<file path="src/rtl/cordic_freq_ctrl.sv">
// Shadow/active frequency-word bank for NUM_RX cordic NCOs with phase-coherent commit and settle tracking.
// Optional feature: define CORDIC_FREQ_AUTO_COMMIT_EN so every accepted in-range write commits itself.
module cordic_freq_ctrl #(
  parameter int NUM_RX   = 4,
  parameter int WF       = 32,
  parameter int PIPE_LAT = 18,
  parameter int CW       = 3
) (
  input  logic                 clock,
  input  logic                 reset_n,
  input  logic                 wr_valid,
  output logic                 wr_ready,
  input  logic [CW-1:0]        wr_chan,
  input  logic [WF-1:0]        wr_freq,
  input  logic                 commit,
  output logic [NUM_RX*WF-1:0] freq_out,
  output logic [NUM_RX-1:0]    freq_upd,
  output logic [NUM_RX-1:0]    pending,
  output logic                 busy,
  output logic                 settled,
  output logic                 err
);

  localparam logic [1:0] S_IDLE   = 2'd0;
  localparam logic [1:0] S_LOAD   = 2'd1;
  localparam logic [1:0] S_SETTLE = 2'd2;
  localparam int         CNT_W    = $clog2(PIPE_LAT + 1);

  logic [1:0]                   r_state;
  logic [1:0]                   w_state_nxt;
  logic [CNT_W-1:0]             r_cnt;
  logic                         r_queued;
  logic                         r_busy;
  logic                         r_settled;
  logic                         r_err;
  logic [NUM_RX-1:0][WF-1:0]    r_shadow;
  logic [NUM_RX-1:0][WF-1:0]    r_active;
  logic [NUM_RX-1:0]            r_pending;
  logic [NUM_RX-1:0]            r_upd;

  logic w_wr_acc;
  logic w_in_range;
  logic w_commit;
  logic w_settle_done;
  logic w_go_load;

  assign wr_ready      = (r_state != S_LOAD);
  assign w_wr_acc      = wr_valid && wr_ready;
  assign w_in_range    = ({1'b0, wr_chan} < (CW + 1)'(NUM_RX));
`ifdef CORDIC_FREQ_AUTO_COMMIT_EN
  assign w_commit      = commit || (w_wr_acc && w_in_range);
`else
  assign w_commit      = commit;
`endif
  assign w_settle_done = (r_state == S_SETTLE) && (r_cnt == '0);
  // A commit arriving on the final SETTLE cycle chains straight into LOAD like a queued one.
  assign w_go_load     = ((r_state == S_IDLE) || w_settle_done) && (w_commit || r_queued);

  always_comb begin
    // NOTE: default first so every path assigns w_state_nxt and no latch is inferred.
    w_state_nxt = r_state;
    case (r_state)
      S_IDLE:   if (w_go_load) w_state_nxt = S_LOAD;
      S_LOAD:   w_state_nxt = S_SETTLE;
      S_SETTLE: if (w_settle_done) w_state_nxt = w_go_load ? S_LOAD : S_IDLE;
      default:  w_state_nxt = S_IDLE;
    endcase
  end

  always_ff @(posedge clock or negedge reset_n) begin
    if (!reset_n) begin
      r_state   <= S_IDLE;
      r_cnt     <= '0;
      r_queued  <= 1'b0;
      r_busy    <= 1'b0;
      r_settled <= 1'b0;
      r_err     <= 1'b0;
      r_upd     <= '0;
    end else begin
      // NOTE: non-blocking assignments so every register samples pre-edge values.
      r_state   <= w_state_nxt;
      r_busy    <= (r_state != S_IDLE) || w_go_load;
      r_settled <= w_settle_done;
      r_upd     <= (r_state == S_LOAD) ? r_pending : '0;
      if (r_state == S_LOAD) begin
        r_cnt <= CNT_W'(PIPE_LAT - 1);
      end else if ((r_state == S_SETTLE) && (r_cnt != '0)) begin
        r_cnt <= r_cnt - CNT_W'(1);
      end
      if (w_go_load) begin
        r_queued <= 1'b0;
      end else if (w_commit && (r_state != S_IDLE)) begin
        r_queued <= 1'b1;
      end
      if (w_wr_acc && !w_in_range) begin
        r_err <= 1'b1;
      end
    end
  end

  // NOTE: shadows and active words are reset so a retune never exposes stale words after reset.
  always_ff @(posedge clock or negedge reset_n) begin
    if (!reset_n) begin
      r_shadow  <= '0;
      r_active  <= '0;
      r_pending <= '0;
    end else begin
      for (int k = 0; k < NUM_RX; k++) begin
        if (r_state == S_LOAD) begin
          if (r_pending[k]) r_active[k] <= r_shadow[k];
          r_pending[k] <= 1'b0;
        end else if (w_wr_acc && w_in_range && (wr_chan == CW'(k))) begin
          r_shadow[k]  <= wr_freq;
          r_pending[k] <= 1'b1;
        end
      end
    end
  end

  assign freq_out = r_active;
  assign freq_upd = r_upd;
  assign pending  = r_pending;
  assign busy     = r_busy;
  assign settled  = r_settled;
  assign err      = r_err;

endmodule

</file>
<file path="config.mk">
export PLATFORM = asap7
export DESIGN_NAME = cordic_freq_ctrl
export DESIGN_NICKNAME = d
export VERILOG_FILES = /design/src/rtl/cordic_freq_ctrl.sv
export SDC_FILE = /design/constraint.sdc
export NUM_CORES = 1
export LEC_CHECK = 0
export ABC_AREA = 1
export BUFFER_PORTS_ARGS = -buffer_cell BUFx2_ASAP7_75t_R
export CAP_MARGIN = 30
export CORE_ASPECT_RATIO = 1.2
export CORE_MARGIN = 2
export CORE_UTILIZATION = 55
export CORNER = BC
export DETAILED_ROUTE_END_ITERATION = 7
export GPL_ROUTABILITY_DRIVEN = 0
export PLACE_DENSITY = 0.83
export REMOVE_ABC_BUFFERS = 1
export SETUP_SLACK_MARGIN = 40.0
export SLEW_MARGIN = 40
export SYNTH_ARGS = -nofsm -noshare
export SYNTH_HDL_FRONTEND = slang
export SYNTH_SLANG_ARGS = --single-unit
</file>
<file path="constraint.sdc">
# times in ps, capacitances in fF
create_clock -name clock -period 215 [get_ports clock]
set_clock_uncertainty 15 [all_clocks]
set_input_delay 10.75 -clock clock [delete_from_list [all_inputs] [get_ports clock]]
set_output_delay 10.75 -clock clock [all_outputs]
set_load 2 [all_outputs]
</file>
# Yosys cells after proc, flatten, opt, wreduce, memory -nomap -nowiden
# Index checks and enable logic that the tools add are counted.
# classes
n_eq_ne	8
reduce_logical	35
n_addsub	1
muxes	17
order_cmp	1
bitwise	1
# op_table
operator	count
AND reduction 2 bit	9
nonzero test 2 bit	7
logical AND 1 bit	11
2-to-1 mux 1 bit	11
2-to-1 mux 5 bit	2
equality test 3 x 2 -> 1 bit, second input constant	2
case mux 2 bit (3 select lines)	1
logical NOT 5 bit	1
nonzero test 5 bit	1
subtractor 5 x 1 -> 5 bit, second input constant	1
2-to-1 mux 2 bit	2
2-to-1 mux 4 bit	1
inequality test 2 bit, second input constant	2
equality test 3 x 1 -> 1 bit, second input constant	1
logical NOT 3 bit	1
logical OR 1 bit	3
< comparator 3 bit, second input constant	1
equality test 2 x 1 -> 1 bit, second input constant	1
equality test 2 bit, second input constant	1
logical NOT 2 bit	1
inequality test 2 x 1 -> 1 bit, second input constant	1
logical NOT 1 bit	1
inverter 1 bit	1
# totals
word_cells	82
regBits	275

# Longest topological paths before layout
# depth
word_depth	7
depth_mapped	7
ltp_nobuf	6

# Least setup slack after synthesis
# OpenSTA, ideal clock, no wires.
# synth_timing
kind	reg-to-reg
start	register r_state[1]
end	register r_shadow[44] (netlist bit)
stages_incl_launch_ff	8
arrival_ps	172.4
t_required_ps	185.0
n_path_buf	1
setup_ps	15.0
slack_ps	12.5
cell_sequence	DFFASRHQNx1 > INVx2 > OAI21x1 > NOR2x2 > NAND2x2 > BUFx3 > OAI21x1 > NAND2x1
# synth_via
elab_chain_len	5
word_cells_on_any_way	7
cone_classes	2 x eq/ne; 1 x bitwise; 4 x reduce/logical
# synth_rtl
item	line_no	text
start, declared	29	logic [1:0] r_state;
start signal, assigned	81	r_state <= w_state_nxt;
inequality test 2 x 1 -> 1 bit	47	assign wr_ready = (r_state != S_LOAD);
logical AND 1 bit	48	assign w_wr_acc = wr_valid && wr_ready;
logical AND 1 bit (2 in series)	112	end else if (w_wr_acc && w_in_range && (wr_chan == CW'(k))) begin
AND reduction 2 bit (no line) *	--	
end signal, assigned by index	113	r_shadow[k] <= wr_freq;
end, declared	36	logic [NUM_RX-1:0][WF-1:0] r_shadow;
# Every way passes the cells marked *; elsewhere a longest branch is shown, timed or not.
# A chain may end at the register's enable or synchronous reset.

# Worst setup path in the final report
# layout_timing
start	register r_state[0]
end	register r_active (netlist bit freq_out[112])
# layout_via
elab_chain_len	2
# layout_rtl
item	line_no	text
equality test 2 x 1 -> 1 bit	109	if (r_state == S_LOAD) begin
AND reduction 2 bit (no line)	--	
end signal, assigned by index	110	if (r_pending[k]) r_active[k] <= r_shadow[k];
end, declared	37	logic [NUM_RX-1:0][WF-1:0] r_active;
# Every way passes these cells.

==> results.md <==
- Final Hold Viols: 0
- Syn Area/Cell: 0.147 um2
- Crit path depth: 8
- Run status: finished, violations left
- Number of global-route vias before repair: 13.9k
- Slew Limit Fails: 0
- Post-Layout Cell Count: 2245
- Core Box Area: 356 um2
- Worst EP required: 260 ps
- GRT Util Overall: 11.1%
- IO Port Bufs: 178
- Initial Util: 56.2%
- Hold WS: 3.72 ps
- Ant. Diodes: 0
- Worst setup margin: -4.76 ps
- Skew-Pair Late Insertion Delay: 78 ps
- I/O pin count: 179
- Post-Synthesis Cells: 1355
- Chip height: 24.9 um
- Delay-heaviest family, CP: buffers and inverters
- Share of cells above drive strength 1: 31.3%
- Seq/Total Area, Yosys: 52.2%
- Hold Crit Class: in2reg
- Nature of the critical path startpoint: register
- Failing checks: setup timing
- Global-route wire length before repair: 7670 um
- Total gr overflow: 0
- Worst path cell trace: INVx1 > NAND2x2 > BUFx3 > NOR2x2 > BUFx3 > BUFx6f > NOR2x1 > AO21x1
- Setup Viol. Count Final: 22
- Worst Hold Depth: 8
- Die X: 21.4 um
- Tot Pwr: 0.00916 W
- Antenna Nets Post-Route: 0
- Worst EP arrival: 265 ps
- Synth Register Bits: 275
- Crit-path slowest cell: DFFASRHQNx1
- RSZ-0062 raised after global routing: yes
- FP Rows: 76
- Root Driver: BUFx4
- P&R area growth vs syn: 37.8%
- Max clock buf depth: 3
- Synth Warn #: 1
- CP max stage delay: 46 ps
- DIE AREA: 532 um2
- Clk slew on worst S/H paths: 16 ps
- CP dominant cell by count: BUFx3
- Setup TNS: -60.5 ps
- Vias/cell: 6.64
- CTS tree: done
- Iteration-0 DRC Markers: 426
- Mapped cell area: 200 um2
- DPL Wire Length: 3020 um
- Worst R2R Path Depth: 8
- Slew HR: 62.1%
- Wire per inst: 2.38 um
- Post-route DRC: 0
- CP Max Fanout: 20
- Num Clock Sinks: 275
- Final worst path period share: 102%
- MaxCap Viol Count: 0
- Critical path buffers and inverters: 4
- Total wire length: 5350 um
- Achievable Freq: 4550 MHz
- Pleak: 144 nW
- Dpl cells: 1902
- Fin crit period: 220 ps
- Pre-antenna DRT Iters: 4
- Worst slew pin tran: 121 ps
- Routed vias: 14.9k
- CTS Buf Count: 29
- Nets: 2109
- P per Cell Area: 33300 nW/um2
- Largest net degree at the start of global routing: 53
- Crit path kind: reg2reg
- Critical Path Sink Type: register
- H-tree Lvls: 1
- Cell variety after synth: 20
- VDD IR-drop max: 10.4 mV
- FILL cells: 1405
[layout make-up]
type,instances,area [um2],area share [%]
sequential,275,104,37.9
inverter,278,12.2,4.43
tap,152,4.43,1.61
clock buffer,53,8.89,3.23
clock inverter,1,0.0729,0.0265
tie,275,12.0,4.37
timing repair buffer,525,52.1,18.9
multi-input combinational,686,81.4,29.6
[power breakdown]
| part | switching (W) | internal [W] | leakage (nW) |
|---|---|---|---|
| Clock | 0.000690 | 0.00107 | 7.80 |
| Combinational | 0.00210 | 0.00178 | 106 |
| Sequential | 0.000560 | 0.00296 | 30.6 |
[worst reg2reg max path, delay by kind of cell (launching register included)]
| kind | cells | stage delay (ps) |
|---|---|---|
| flops | 1 | 46 |
| compound gates | 1 | 14 |
| simple gates | 3 | 57 |
| buf+inv | 4 | 71 |
[cell usage after synthesis, drive strengths merged]
master / number / area [um2]
AOI21: 8 / 0.933
OR4: 1 / 0.102
OA21: 2 / 0.204
OAI21: 137 / 16.0
INV: 278 / 12.2
AO21: 130 / 11.4
DFFASRHQN: 275 / 104
TIEHI: 1 / 0.0437
NAND2: 139 / 12.3
XOR2: 1 / 0.160
NOR2: 137 / 12.0
BUF: 115 / 9.23
NAND3: 128 / 20.5
NOR3: 3 / 0.481
[placed cells by master (no fill, tap or decap)]
cell type	netlist	routed
BUFx3	32	35
BUFx2	74	390
INVx2	1	1
AO21x1	130	130
BUFx10	0	2
NAND2x1	136	134
BUFx5	0	1
BUFx12	0	6
NAND2x2	3	5
NOR3x2	0	2
BUFx16f	0	7
BUFx4	1	5
BUFx8	0	40
OA21x2	2	2
NAND3x1	128	84
BUFx24	0	3
OAI21x1	137	137
TIEHIx1	1	275
DFFASRHQNx1	275	275
NOR2x1	136	117
BUFx4f	8	3
OR4x1	1	1
NOR2x2	1	20
NAND3x2	0	44
AOI21x1	8	8
BUFx6f	0	55
INVx1	277	276
INVx3	0	2
XOR2x2	1	1
NOR3x1	3	1
BUFx12f	0	31
[layer usage]
layer | routed length [um] | global-route usage [%] | share of wire, % | vias to the layer above
M2 | 1600 | 24.0 | 30 | 8254
M7 | 0 | 0 | 0 | -
M3 | 2860 | 24.5 | 53 | 1268
M4 | 728 | 3.26 | 14 | 166
M5 | 155 | 2.23 | 2.9 | 2
M6 | 0 | 0 | 0 | 0
M1 | - | - | - | 5213
[sequential cells by signal, summed over array words and instances, names as in the netlist, 2 cells and up]
register	count
pending	4
freq_upd	4
r_state	2
freq_out	128
r_cnt	5
r_shadow	128
[logic make-up after synthesis]
family / after synthesis / synth area share [%]
other: 1 / 0.0219
and+or+nand+nor: 408 / 22.8
buffers and inverters: 393 / 10.7
AOI/OAI and AO/OA: 277 / 14.3
xor gates and xnor gates: 1 / 0.0803
DFF: 275 / 52.2
[timing repair]
action                                 4_1_cts  5_1_grt
setup buffers                               27       13
hold buffers                               203        7
gates cloned                                24       13
pin swaps                                   28       57
endpoints found under the hold margin      411       16
resized for setup                           96       94
setup endpoints to repair                  399      403
[per-stage QoR]
step                setup WS (ps)  util [%]  instance area, um2
detailed placement           9.87      64.2                 228
floorplan                    -326         -                 203
CTS                          12.2      74.2                 264
finish                      -4.76      77.4                 275
global placement             10.7      64.2                 228
global route                -7.78      77.4                 275
[path summary, 6_finish.rpt]
check                           slack (ps)                         to                   start
worst max-delay path                    -5  freq_out[112]$_DFFE_PN0P_  r_state[0]$_DFFE_PN0P_
worst min-delay path                     4   r_shadow[25]$_DFFE_PN0P_             wr_freq[25]
worst max register to register          -5  freq_out[112]$_DFFE_PN0P_  r_state[0]$_DFFE_PN0P_
worst min register to register          25     r_state[0]$_DFFE_PN0P_    r_queued$_DFFE_PN0P_
max in group asynchronous               65   r_shadow[21]$_DFFE_PN0P_                 reset_n
min in group asynchronous                9   r_shadow[44]$_DFFE_PN0P_                 reset_n
Power figures use the tool's default switching activity.
